<file path="config.mk">
export PLATFORM = ihp-sg13g2
export DESIGN_NAME = multicycle_control_unit
export DESIGN_NICKNAME = d
export VERILOG_FILES = /design/src/rtl/multicycle_control_unit.sv
export SDC_FILE = /design/constraint.sdc
export NUM_CORES = 1
export LEC_CHECK = 0
export BUFFER_PORTS_ARGS = -buffer_cell sg13g2_buf_1
export CORE_AREA = 18 18 111 123
export CTS_CLUSTER_SIZE = 8
export DETAILED_ROUTE_END_ITERATION = 10
export DIE_AREA = 0 0 129 141
export PLACE_DENSITY = 0.75
export SYNTH_ARGS = -nofsm -noshare
export SYNTH_HDL_FRONTEND = slang
export SYNTH_SLANG_ARGS = --single-unit
</file>
<file path="constraint.sdc">
create_clock -name clk -period 1.2 [get_ports clk]
set_input_delay 0.18 -clock clk [delete_from_list [all_inputs] [get_ports clk]]
set_output_delay 0.18 -clock clk [all_outputs]
set_load 0.1 [all_outputs]
</file>
<file path="src/rtl/multicycle_control_unit.sv">
// Multi-cycle main controller for the MIPS datapath.
// A Moore FSM sequences fetch/decode/execute/memory/write-back and
// stalls on the memory-ready handshake, with an optional timeout.
// It also flags illegal opcodes and counts retired instructions.
module multicycle_control_unit #(
  parameter int MEM_WAIT        = 1,
  parameter int MEM_TIMEOUT     = 16,
  parameter int HALT_ON_ILLEGAL = 1,
  parameter int CNT_W           = 32
) (
  input  logic             clk,
  input  logic             reset,
  input  logic [5:0]       opcode,
  input  logic             mem_ready,
  output logic             pc_write,
  output logic             pc_write_cond,
  output logic             branch_ne,
  output logic [1:0]       pc_source,
  output logic             i_or_d,
  output logic             mem_read,
  output logic             mem_write,
  output logic             ir_write,
  output logic             reg_write,
  output logic [1:0]       reg_dst,
  output logic [1:0]       mem_to_reg,
  output logic             alu_src_a,
  output logic [1:0]       alu_src_b,
  output logic [1:0]       alu_op,
  output logic [3:0]       state,
  output logic             instr_done,
  output logic             illegal_op,
  output logic [1:0]       fault,
  output logic [CNT_W-1:0] instr_count
);

  typedef enum logic [3:0] {
    S_FETCH    = 4'd0,
    S_DECODE   = 4'd1,
    S_MEM_ADDR = 4'd2,
    S_MEM_RD   = 4'd3,
    S_MEM_WB   = 4'd4,
    S_MEM_WR   = 4'd5,
    S_R_EX     = 4'd6,
    S_R_WB     = 4'd7,
    S_BRANCH   = 4'd8,
    S_JUMP     = 4'd9,
    S_ADDI_EX  = 4'd10,
    S_ADDI_WB  = 4'd11,
    S_HALT     = 4'd12
  } state_t;

  // Wide enough to reach MEM_TIMEOUT without wrapping, and at least one bit.
  localparam int WAIT_W = $clog2(MEM_TIMEOUT + 2);

  state_t            state_q;
  logic              bne_q;
  logic              jal_q;
  logic              lw_q;
  logic [WAIT_W-1:0] wait_cnt;
  logic              rdy;
  logic              mem_state;
  logic              timeout_hit;
  logic              opc_legal;

  // With MEM_WAIT off every access completes at once, so mem_ready is ignored.
  assign rdy       = (MEM_WAIT != 0) ? mem_ready : 1'b1;
  assign mem_state = (state_q == S_FETCH) || (state_q == S_MEM_RD) || (state_q == S_MEM_WR);
  // A ready in the last allowed wait cycle still wins over the timeout.
  assign timeout_hit = (MEM_TIMEOUT > 0) && mem_state && !rdy &&
                       (wait_cnt == WAIT_W'(MEM_TIMEOUT - 1));
  assign opc_legal = (opcode == 6'h00) || (opcode == 6'h23) || (opcode == 6'h2B) ||
                     (opcode == 6'h04) || (opcode == 6'h05) || (opcode == 6'h02) ||
                     (opcode == 6'h03) || (opcode == 6'h08);
  assign state     = state_q;

  // State sequencing, decode latches, wait counter, sticky fault and retire counter.
  always_ff @(posedge clk or posedge reset) begin
    if (reset) begin
      state_q     <= S_FETCH;
      bne_q       <= 1'b0;
      jal_q       <= 1'b0;
      lw_q        <= 1'b0;
      wait_cnt    <= '0;
      fault       <= 2'b00;
      instr_count <= '0;
    end else begin
      if (instr_done) instr_count <= instr_count + 1'b1;
      if (timeout_hit) begin
        state_q  <= S_HALT;
        fault    <= 2'b10;
        wait_cnt <= '0;
      end else begin
        if (mem_state && !rdy) wait_cnt <= wait_cnt + 1'b1;
        else                   wait_cnt <= '0;
        case (state_q)
          S_FETCH:    if (rdy) state_q <= S_DECODE;
          S_DECODE: begin
            bne_q <= (opcode == 6'h05);
            jal_q <= (opcode == 6'h03);
            lw_q  <= (opcode == 6'h23);
            case (opcode)
              6'h00:        state_q <= S_R_EX;
              6'h23, 6'h2B: state_q <= S_MEM_ADDR;
              6'h04, 6'h05: state_q <= S_BRANCH;
              6'h02, 6'h03: state_q <= S_JUMP;
              6'h08:        state_q <= S_ADDI_EX;
              default: begin
                if (HALT_ON_ILLEGAL != 0) begin
                  state_q <= S_HALT;
                  fault   <= 2'b01;
                end else begin
                  state_q <= S_FETCH;
                end
              end
            endcase
          end
          S_MEM_ADDR: state_q <= lw_q ? S_MEM_RD : S_MEM_WR;
          S_MEM_RD:   if (rdy) state_q <= S_MEM_WB;
          S_MEM_WR:   if (rdy) state_q <= S_FETCH;
          S_R_EX:     state_q <= S_R_WB;
          S_ADDI_EX:  state_q <= S_ADDI_WB;
          S_MEM_WB, S_R_WB, S_BRANCH, S_JUMP, S_ADDI_WB: state_q <= S_FETCH;
          S_HALT:     state_q <= S_HALT;
          default: begin
            state_q <= S_HALT;
            fault   <= 2'b01;
          end
        endcase
      end
    end
  end

  // Moore control decode; only the fetch/store handshake strobes look at rdy.
  always_comb begin
    pc_write      = 1'b0;
    pc_write_cond = 1'b0;
    branch_ne     = 1'b0;
    pc_source     = 2'b00;
    i_or_d        = 1'b0;
    mem_read      = 1'b0;
    mem_write     = 1'b0;
    ir_write      = 1'b0;
    reg_write     = 1'b0;
    reg_dst       = 2'b00;
    mem_to_reg    = 2'b00;
    alu_src_a     = 1'b0;
    alu_src_b     = 2'b00;
    alu_op        = 2'b00;
    instr_done    = 1'b0;
    illegal_op    = 1'b0;
    case (state_q)
      S_FETCH: begin
        mem_read  = 1'b1;
        alu_src_b = 2'b01;
        ir_write  = rdy;
        pc_write  = rdy;
      end
      S_DECODE: begin
        alu_src_b  = 2'b11;
        illegal_op = !opc_legal;
      end
      S_MEM_ADDR: begin
        alu_src_a = 1'b1;
        alu_src_b = 2'b10;
      end
      S_MEM_RD: begin
        mem_read = 1'b1;
        i_or_d   = 1'b1;
      end
      S_MEM_WB: begin
        reg_write  = 1'b1;
        mem_to_reg = 2'b01;
        instr_done = 1'b1;
      end
      S_MEM_WR: begin
        mem_write  = 1'b1;
        i_or_d     = 1'b1;
        instr_done = rdy;
      end
      S_R_EX: begin
        alu_src_a = 1'b1;
        alu_op    = 2'b10;
      end
      S_R_WB: begin
        reg_write  = 1'b1;
        reg_dst    = 2'b01;
        instr_done = 1'b1;
      end
      S_BRANCH: begin
        alu_src_a     = 1'b1;
        alu_op        = 2'b01;
        pc_write_cond = 1'b1;
        branch_ne     = bne_q;
        pc_source     = 2'b01;
        instr_done    = 1'b1;
      end
      S_JUMP: begin
        pc_write   = 1'b1;
        pc_source  = 2'b10;
        instr_done = 1'b1;
        if (jal_q) begin
          reg_write  = 1'b1;
          reg_dst    = 2'b10;
          mem_to_reg = 2'b10;
        end
      end
      S_ADDI_EX: begin
        alu_src_a = 1'b1;
        alu_src_b = 2'b10;
      end
      S_ADDI_WB: begin
        reg_write  = 1'b1;
        instr_done = 1'b1;
      end
      default: ;
    endcase
  end

endmodule

</file>
* Yosys cells after proc, flatten, opt, wreduce, memory -nomap -nowiden *
Index checks and enable logic that the tools add are counted.

word-level totals
  bits of input ports = 9
  register bits after elaboration = 46
  output and inout bits = 59

operators by class
  add/subtract/negate cells = 2
  bitwise operators = 1
  muxes and demuxes = 30
  eq/ne operators = 25
  reduce and logical (&&, ||, !) cells = 29

operator list
  cell                                                                   number
  32-bit by 1-bit adder with 32-bit output, second input constant        1
  4-bit one-hot mux with 8 select lines                                  1
  4-bit equality test, second input constant                             5
  2-bit one-hot mux with 2 select lines                                  5
  4-bit one-hot mux with 5 select lines                                  1
  4-bit by 3-bit equality test with 1-bit output, second input constant  4
  4-bit two-way mux                                                      4
  6-bit by 2-bit equality test with 1-bit output, second input constant  2
  6-bit by 3-bit equality test with 1-bit output, second input constant  2
  6-bit equality test, second input constant                             2
  3-bit inequality test, second input constant                           4
  12-bit OR reduction                                                    1
  2-bit OR reduction                                                     6
  5-bit two-way mux                                                      2
  1-bit logical OR                                                       9
  1-bit two-way mux                                                      9
  4-bit by 2-bit equality test with 1-bit output, second input constant  2
  8-bit OR reduction                                                     1
  6-bit by 4-bit equality test with 1-bit output, second input constant  1
  6-bit zero test                                                        1
  2-bit two-way mux                                                      3
  1-bit one-hot mux with 2 select lines                                  3
  2-bit one-hot mux with 3 select lines                                  1
  5-bit by 1-bit adder with 5-bit output, second input constant          1
  13 further kinds                                                       16

* Logic depth before layout (Yosys ltp) *
Gate-level depths: netlist of the first run.

  word-level depth = 10
  depth in mapped cells = 7
  gate-level depth less buffers = 6

* Worst setup path before layout of the first run *
No wires, ideal clock.

  kind = register -> output
  start point = register state_q[3], in the netlist state[3]
  end point = output port branch_ne
  arrival time = 2.450 ns
  slack = -1.430 ns
  cell stages (with the launch flop) = 5
  buffers on the path = 1
  cells stage by stage = dfrbpq_1 -> buf_1 -> nand2_1 -> nor3_1 -> and2_1

on the way
  cells in the longest elaborated chain, start to end = 2

RTL lines
  what                    RTL line  RTL
  from (decl)             55        state_t state_q;
  from (signal assigned)  117       S_MEM_ADDR: state_q <= lw_q ? S_MEM_RD : S_MEM_WR;
  4-bit equality test     151       case (state_q)
  1-bit two-way mux       151
  to (decl)               17        output logic branch_ne,

No other way between the ends.

* Final worst setup path of the first run *
  start point = register state_q[1], in the netlist state[1]
  end point = output port pc_write

on the way
  cells in the longest elaborated chain, start to end = 2
  elaborated cells between the ends (all ways) = 3
  classes of those cells = eq/ne (1); mux (1); reduce/logical (1)

RTL lines
  what                                                           RTL line  RTL
  4-bit equality test / 4-bit zero test (equally long branches)  151
  1-bit one-hot mux with 2 select lines *                        151
  to (decl)                                                      15        output logic pc_write,

Mark *: on every way between the ends. The rest lies on a longest branch, timed or not.

==> impl_metrics.yaml, run 1 <==
outcome:
  status: "complete, but fails checks"
  violations: "negative setup slack"
worst_hold_path:
  hold_class: "in -> reg"
  min_from: "opcode[0]"
worst_setup_path:
  path_cells: "buf_1 -> nor2_2 -> and3_1 -> or2_2 -> buf_8"
  cp_max_fo: 7
  critical_path.top_delay_family: "simple AND/OR/NAND/NOR gates"
  crit_required_ns: 1.02
  critPathBufInv: 2
  crit_arrival_ns: 1.06
  cp-start-kind: "flip-flop"
  rr_startpoint: "state[1]$_DFFE_PP0P_"
  cp_slowest_stage_delay_ns: 0.25
  crit_type: "reg -> out"
  timing.critical_path.from: "state[1]$_DFFE_PP0P_"
  critical_path.slowest_cell: "dfrbpq_2"
  end_kind: "output pin"
power:
  p_leak_nw: 237
  vdd_drop_max_mv: 11.4
  total_power_mw: 6.72
  power.density_mw_per_mm2: 1030
placed_design:
  placedCellCount: 378
  post-place-ws_ns: 0.0188
  place_hpwl_mm: 7.58
  gp_routability_congestion: 0.516
  io_buffers: 67
clocking:
  clock_latency_ns: 0.23
  clockBufferDepth: 2
  cts.htree.levels: 3
  clock_sinks: 46
  cts-root-buf: "buf_4"
  cts_tree: "done"
  clkTransAtPathRegs_ns: 0.06
  cts_buffers: 9
logic_synthesis:
  ys.flop_type: "dfrbpq_1"
  yosysSeqAreaShare_pct: 50.3
  ys_ff_latch: 46
  syn_inst: 272
  ys_warn_count: 1
  syn_nets: 281
  synth_area_mm2: 0.00448
  synth.distinct_cells: 28
  syn_avg_cell_area_um2: 16.5
floorplan:
  core_area_mm2: 0.00945
  start_util_pct: 47.3
  fp-row-count: 27
  die_x_um: 129
  design.die.area_mm2: 0.0182
  n_tap_cell: 0
  die_y_um: 141
  io_pins: 68
detailed_routing:
  detail-route-antenna-nets: 0
  wl_mm: 10.2
  vias: 2468
  first_pass_iters: 4
  viasPerCell: 5.89
  drt_iter0_drc: 202
  drcViolationCount: 0
  routedWlPerCell_um: 24.3
sta:
  setup_slack_ns: -0.0373
  fin_skew_ns: 0.0134
  slew_viol_final: 0
  setup_violations: 7
  min_period_ns: 1.24
  max-slew-margin-rel_pct: 82.4
  rsz0062_at_grt: "true"
  tightest_slew_ns: 0.441
  fmax_ghz: 0.808
  drv_fanout: 0
  whs_ns: 0.150
  finalHoldViolCount: 0
  period_share_pct: 103
final_layout:
  drive_above_1_share_pct: 32.7
  finalNonFillerCells: 419
  areaGrowthSynthToFinish_pct: 45.4
  nNetsFinal: 423
  n_fill_cell: 444
  diodes: 0
grt:
  grt_antenna_before_repair: 0
  grt_max_degree: 9
  grtUsageTotal_pct: 7.46
  grt-ovfl-total: 0
  grt_pass1_vias: 2313
  grt_first_pass_wirelength_mm: 15.2
run:
  drv_cap: 0
-- state kept, by name, summed over array words and instances (netlist names) --
name	cells
fault	2
bne_q	1
instr_count	32
state	4
wait_cnt	5
lw_q	1
jal_q	1
-- timing repair --
item | in CTS | in global routing
setup buffers | 11 | 18
pin swaps | 4 | 15
gates cloned | 0 | 0
setup endpoints to repair | 18 | 42
gates resized for setup | 22 | 27
hold buffers | 0 | 0
endpoints found under the hold margin | 0 | 0
-- placed cells by master, fill, tap and decap left out, drive strengths merged, types with 11 or more instances in the layout --
cell | synthesis | routed
inv | 14 | 16
xnor2 | 24 | 24
xor2 | 13 | 13
o21ai | 12 | 12
nand4 | 11 | 11
dfrbpq | 46 | 46
nand2 | 25 | 25
nor3 | 20 | 20
buf | 11 | 156
nor2 | 21 | 21
nand3 | 20 | 20
-- synth_stat cells (4+ instances only) --
library cell | count | area [um^2]
xnor2_1 | 24 | 348
o21ai_1 | 12 | 109
nand4_1 | 11 | 120
nand3_1 | 20 | 181
nor4_1 | 8 | 87.1
buf_1 | 7 | 50.8
inv_1 | 14 | 76.2
xor2_1 | 13 | 189
nor2b_1 | 6 | 54.4
nor2_1 | 21 | 152
dfrbpq_1 | 46 | 2250
and3_1 | 5 | 63.5
a21oi_1 | 9 | 81.6
a22oi_1 | 4 | 43.4
or2_1 | 4 | 36.3
and2_1 | 7 | 63.5
nand2_1 | 25 | 181
nand2b_1 | 4 | 36.3
nor3_1 | 19 | 172
-- final cells by class --
class | instances | area [um^2] | share of cell area [%]
Timing Repair Buffer | 142 | 1700 | 26.2
Clock buffer | 14 | 167 | 2.56
Sequential cell | 46 | 2310 | 35.5
Inverter | 14 | 96.2 | 1.48
Multi-Input combinational cell | 201 | 2220 | 34.2
Clock inverter | 2 | 10.9 | 0.167
-- layer usage --
metal   up-vias  routed length, um  track usage, %
Metal1     1262                  -               -
Metal2     1120               5880            20.8
Metal3       86               3840            10.2
Metal4        0                446               0
Metal5        -                  0               0
-- worst min-delay path, delay by kind of cell --
family	cells	cell delay [ns]
AOI/OAI and AO/OA	1	0.05
buffers and inverters	1	0.08
and+or+nand+nor	1	0.04
-- report_power, final --
part	switching, mW	total, mW	internal [mW]
combinational	2.29	3.55	1.27
sequential	0.140	2.51	2.37
clock	0.340	0.668	0.327
total	2.77	6.72	3.96
-- per-stage QoR --
stage	cell area (um^2)	setup TNS (ns)	util (%)
finish	6510	-0.163	68.8
global route	6510	-1.89	68.8
CTS	6200	-0.134	65.6
detailed placement	5820	0	61.5
global placement	5820	0	61.5
floorplan	4740	-7.02	-
-- path summary, 6_finish.rpt --
kind | slack (ns) | cells after the start | to
max in group asynchronous | 0.58 | 4 | instr_count[28]$_DFFE_PP0P_
min in group asynchronous | 0.29 | 2 | instr_count[2]$_DFFE_PP0P_
worst min-delay path | 0.15 | 3 | bne_q$_DFFE_PP0P_
worst max-delay path | -0.04 | 5 | pc_write
worst max register to register | 0 | 6 | state[0]$_DFFE_PP0P_
worst min register to register | 0.28 | 1 | instr_count[31]$_DFFE_PP0P_
-- cell families (layout without fill, tap and decap cells) --
family / Yosys count / count (layout) / share of synthesized area [%]
xor gates and xnor gates: 37 / 37 / 12.0
AOI/OAI and AO/OA: 27 / 27 / 5.83
buffers and inverters: 25 / 172 / 3.89
and+or+nand+nor: 136 / 136 / 27.5
DFF: 46 / 46 / 50.3
muxes: 1 / 1 / 0.405
(Power assumes the default switching activity.)
==> run 2: changes to the inputs <==
Settings changed: CORE_AREA 18 18 111 123 to 18 18 110 122, CTS_BUF_LIST set to sg13g2_buf_4 sg13g2_buf_8, DIE_AREA 0 0 129 141 to 0 0 128 140, PLACE_DENSITY 0.75 to 0.77.
==> impl_metrics.yaml, run 2 (synthesized netlist as in run 1, its figures left out) <==
final_layout:
  nNetsFinal: 440
  top_register: "instr_count"
  final_common_cell: "buf_1"
  largest_reg_flops: 32
  final_cell_mix: "buf_1 (99), dfrbpq_2 (31), buf_8 (28)"
  n_fill_cell: 404
  areaGrowthSynthToFinish_pct: 49.5
  drive_above_1_share_pct: 33.9
  diodes: 0
grt:
  grtUsageTotal_pct: 7.88
  grt_max_degree: 9
  grt_pass1_vias: 2452
  grt_first_pass_wirelength_mm: 15.8
  grt-ovfl-total: 0
  grt_antenna_before_repair: 0
worst_setup_path:
  rr_startpoint: "state[1]$_DFFE_PP0P_"
  timing.critical_path.from: "state[1]$_DFFE_PP0P_"
  r2r-end: "state[2]$_DFFE_PP0P_"
  ff2ff_path_depth: 7
  end_kind: "output pin"
  crit_required_ns: 1.02
  cp-start-kind: "flip-flop"
  regToRegSetupSlack_ns: -0.02
  cp_max_fo: 6
  crit_type: "reg -> out"
  crit_arrival_ns: 1.08
  setup.worst_path.end: "i_or_d"
sta:
  rsz0062_at_grt: "true"
  fin_skew_ns: 0.0127
  fmax_ghz: 0.796
  period_share_pct: 105
  slew_viol_final: 0
  min_period_ns: 1.26
  tightest_slew_ns: 0.433
  finalHoldViolCount: 0
  setup_slack_ns: -0.0555
  setup_violations: 12
  max-slew-margin-rel_pct: 82.7
  drv_fanout: 0
clocking:
  cts.htree.levels: 3
  clock_sinks: 46
  clock_latency_ns: 0.24
  cts_buffers: 9
  clockBufferDepth: 2
  cts_hold_buffers: 0
  cts_tree: "done"
  cts-root-buf: "buf_4"
  clkTransAtPathRegs_ns: 0.06
power:
  power.density_mw_per_mm2: 1030
  total_power_mw: 6.90
  vdd_drop_max_mv: 14.5
  p_leak_nw: 227
floorplan:
  die_x_um: 128
  io_pins: 68
  n_tap_cell: 0
  die_y_um: 140
  fp-row-count: 27
  start_util_pct: 47.8
  design.die.area_mm2: 0.0179
  core_area_mm2: 0.00936
placed_design:
  post-place-ws_ns: -0.000849
  io_buffers: 67
  place_hpwl_mm: 7.57
  gp_routability_congestion: 0.498
worst_hold_path:
  hold_class: "in -> reg"
detailed_routing:
  drt_iter0_drc: 159
  drcViolationCount: 0
  viasPerCell: 5.84
  first_pass_iters: 4
  detail-route-antenna-nets: 0
  vias: 2546
  wl_mm: 10.9
  routedWlPerCell_um: 25.0
outcome:
  violations: "negative setup slack"
  status: "complete, but fails checks"
run:
  drv_cap: 0
run 2: cell types whose count changed in the layout (fill, tap and decap cells not counted), moves of 4 or more:
cell,delta
buf_1,+12
buf_2,-4
buf_8,+5
inv_1,+4
nor3_1,-4
nor3_2,+4
run 2: worst min-delay path by stage:
stage | startpoint | slack (ns) | to | depth (start not counted)
detailed placement | instr_count[22]$_DFFE_PP0P_ | 0.27 | instr_count[22]$_DFFE_PP0P_ | 1
finish | opcode[0] | 0.14 | jal_q$_DFFE_PP0P_ | 3
floorplan | wait_cnt[4]$_DFF_PP0_ | 0.26 | wait_cnt[4]$_DFF_PP0_ | 1
CTS | opcode[0] | 0.13 | jal_q$_DFFE_PP0P_ | 3
global placement | instr_count[31]$_DFFE_PP0P_ | 0.26 | instr_count[31]$_DFFE_PP0P_ | 1
global route | opcode[0] | 0.13 | jal_q$_DFFE_PP0P_ | 3
run 2: repair_timing:
action | 4_1_cts | 5_1_grt
pin swaps | 10 | 26
hold endpoints to repair | 0 | 0
setup buffers | 22 | 23
resized for setup | 28 | 37
setup endpoints to repair | 23 | 41
run 2: worst max-delay path, stage by stage, from the launching register on:
cell,delay [ns]
dfrbpq_2,0.24
buf_1,0.10
xor2_1,0.14
buf_1,0.10
and3_1,0.14
buf_8,0.11
run 2: layer usage:
layer	track usage, %	routed length [um]
Metal4	0	463
Metal3	10.5	3890
Metal2	22.3	6530
Metal5	0	0
run 2: final cells by class:
type | instances | area [um^2] | area share, %
clock buffer | 9 | 131 | 1.95
clock inverter | 7 | 38.1 | 0.569
inverter | 14 | 98.0 | 1.46
multi-input combinational | 201 | 2280 | 34.1
sequential | 46 | 2310 | 34.5
timing repair buffer | 159 | 1830 | 27.4
run 2: report_power, final:
group          internal, mW  switching [mW]
sequential             2.37           0.141
clock                 0.294           0.354
combinational          1.39            2.36
run 2: metrics by stage:
stage | setup TNS, ns | area (um^2) | hold slack [ns] | instances | util [%]
detailed placement | -0.000849 | 5790 | 0.270 | 377 | 61.9
CTS | -0.0982 | 6270 | 0.133 | 415 | 67.0
finish | -0.210 | 6690 | 0.144 | 436 | 71.5
global route | -2.25 | 6690 | 0.131 | 436 | 71.5
floorplan | -7.02 | 4740 | 0.260 | 272 | -
global placement | 0 | 5790 | 0.264 | 377 | 61.9
==> run 3: changes to the inputs <==
Settings changed: MAX_ROUTING_LAYER set to Metal4.
Clock period 1.2 ns to 1 ns, I/O delays scaled along.
==> impl_metrics.yaml, run 3 (synthesized netlist as in run 1, its figures left out) <==
final_layout:
  final_area_mm2: 0.00808
  final_common_cell: "buf_1"
  areaGrowthSynthToFinish_pct: 80.6
  fin_util_pct: 86.4
  top_register: "instr_count"
  n_fill_cell: 280
  drive_above_1_share_pct: 43.5
  final_cell_mix: "buf_1 (118), buf_2 (50), buf_8 (38)"
  diodes: 0
  nNetsFinal: 512
  multi_input_area_mm2: 0.00236
  regArea_mm2: 0.00231
  largest_reg_flops: 32
  finalNonFillerCells: 508
floorplan:
  io_pins: 68
  die_x_um: 128
  core_area_mm2: 0.00936
  n_tap_cell: 0
  design.die.area_mm2: 0.0179
  start_util_pct: 47.8
  die_y_um: 140
  fp-row-count: 27
sta:
  fin_skew_ns: 0.0173
  setup_slack_ns: -0.312
  max-slew-margin-rel_pct: 90.6
  tightest_slew_ns: 0.236
  whs_ns: 0.177
  slew_viol_final: 0
  finalHoldViolCount: 0
  fmax_ghz: 0.762
  min_period_ns: 1.31
  fin_setup_tns_ns: -14.65
  period_share_pct: 131
  drv_fanout: 0
  setup_violations: 68
  rsz0062_at_grt: "true"
clocking:
  cts-root-buf: "buf_4"
  cts_hold_buffers: 0
  clkTransAtPathRegs_ns: 0.06
  clock_sinks: 46
  clockBufferDepth: 2
  cts.htree.levels: 3
  cts_buffers: 9
  clock_latency_ns: 0.25
  cts_tree: "done"
detailed_routing:
  detail-route-antenna-nets: 0
  drcViolationCount: 0
  wl_mm: 15.9
  vias: 3302
  drt_iter0_drc: 342
  routedWlPerCell_um: 31.2
  wl_metal3_mm: 5.51
  viasPerCell: 6.50
  first_pass_iters: 5
  routed-wl-metal4_mm: 1.71
  routedLengthmetal2_mm: 8.64
power:
  total_power_mw: 10.2
  p_leak_nw: 182
  vdd_drop_max_mv: 11.7
  power.density_mw_per_mm2: 1270
worst_setup_path:
  ff2ff_path_depth: 9
  cp-start-kind: "flip-flop"
  timing.critical_path.from: "state[3]$_DFFE_PP0P_"
  crit_arrival_ns: 1.16
  cp_max_fo: 4
  crit_required_ns: 0.85
  setup.worst_path.end: "illegal_op"
  regToRegSetupSlack_ns: -0.27
  rr_startpoint: "state[0]$_DFFE_PP0P_"
  end_kind: "output pin"
  r2r-end: "instr_count[24]$_DFFE_PP0P_"
  crit_type: "reg -> out"
outcome:
  violations: "negative setup slack"
  status: "complete, but fails checks"
grt:
  grt_first_pass_wirelength_mm: 19.8
  grt_max_degree: 9
  grt_pass1_vias: 2890
  grt_antenna_before_repair: 0
  grt-ovfl-total: 0
  grtUsageTotal_pct: 13.8
placed_design:
  place_hpwl_mm: 8.31
  gp_routability_congestion: 0.640
  post-place-ws_ns: -0.178
  io_buffers: 67
  place_area_mm2: 0.00634
  placedCellCount: 433
worst_hold_path:
  min_path_cells: 4
  hold_class: "in -> reg"
run:
  drv_cap: 0
-- run 3: timing repair --
action / in CTS / in global routing
setup buffers: 47 / 33
pin swaps: 41 / 33
cloned: 0 / 0
setup endpoints to repair: 65 / 74
resized for setup: 67 / 68
-- run 3: layer usage --
layer	track usage (%)	vias up	part of all wire [%]
Metal1	-	1444	-
Metal2	29.0	1577	54
Metal3	12.3	281	35
Metal4	0.496	0	11
Metal5	-	-	0
-- run 3: cell type report --
cell class                      instances  share of cell area, %
Clock buffer                            9                   1.62
Clock inverter                          7                  0.471
Inverter                               14                   1.53
Multi-Input combinational cell        201                   29.2
Sequential cell                        46                   28.6
Timing Repair Buffer                  231                   38.7
-- run 3: power by group --
group / internal [mW] / switching [mW]
registers: 2.83 / 0.121
clock network: 0.353 / 0.451
logic: 2.96 / 3.52
total: 6.15 / 4.09
-- run 3: worst min path at each step --
stage,startpoint,endpoint
after global placement,instr_count[31]$_DFFE_PP0P_,instr_count[31]$_DFFE_PP0P_
after floorplan,opcode[0],jal_q$_DFFE_PP0P_
after CTS,opcode[0],jal_q$_DFFE_PP0P_
final,opcode[0],bne_q$_DFFE_PP0P_
after detailed placement,instr_count[31]$_DFFE_PP0P_,instr_count[31]$_DFFE_PP0P_
after global routing,reset,instr_count[2]$_DFFE_PP0P_
-- run 3: critical path, cell delays in order, from the launching register on --
cell      delay, ns
dfrbpq_2       0.23
nor2_2         0.08
buf_2          0.11
nand2_2        0.07
a221oi_1       0.17
buf_2          0.17
buf_16         0.10
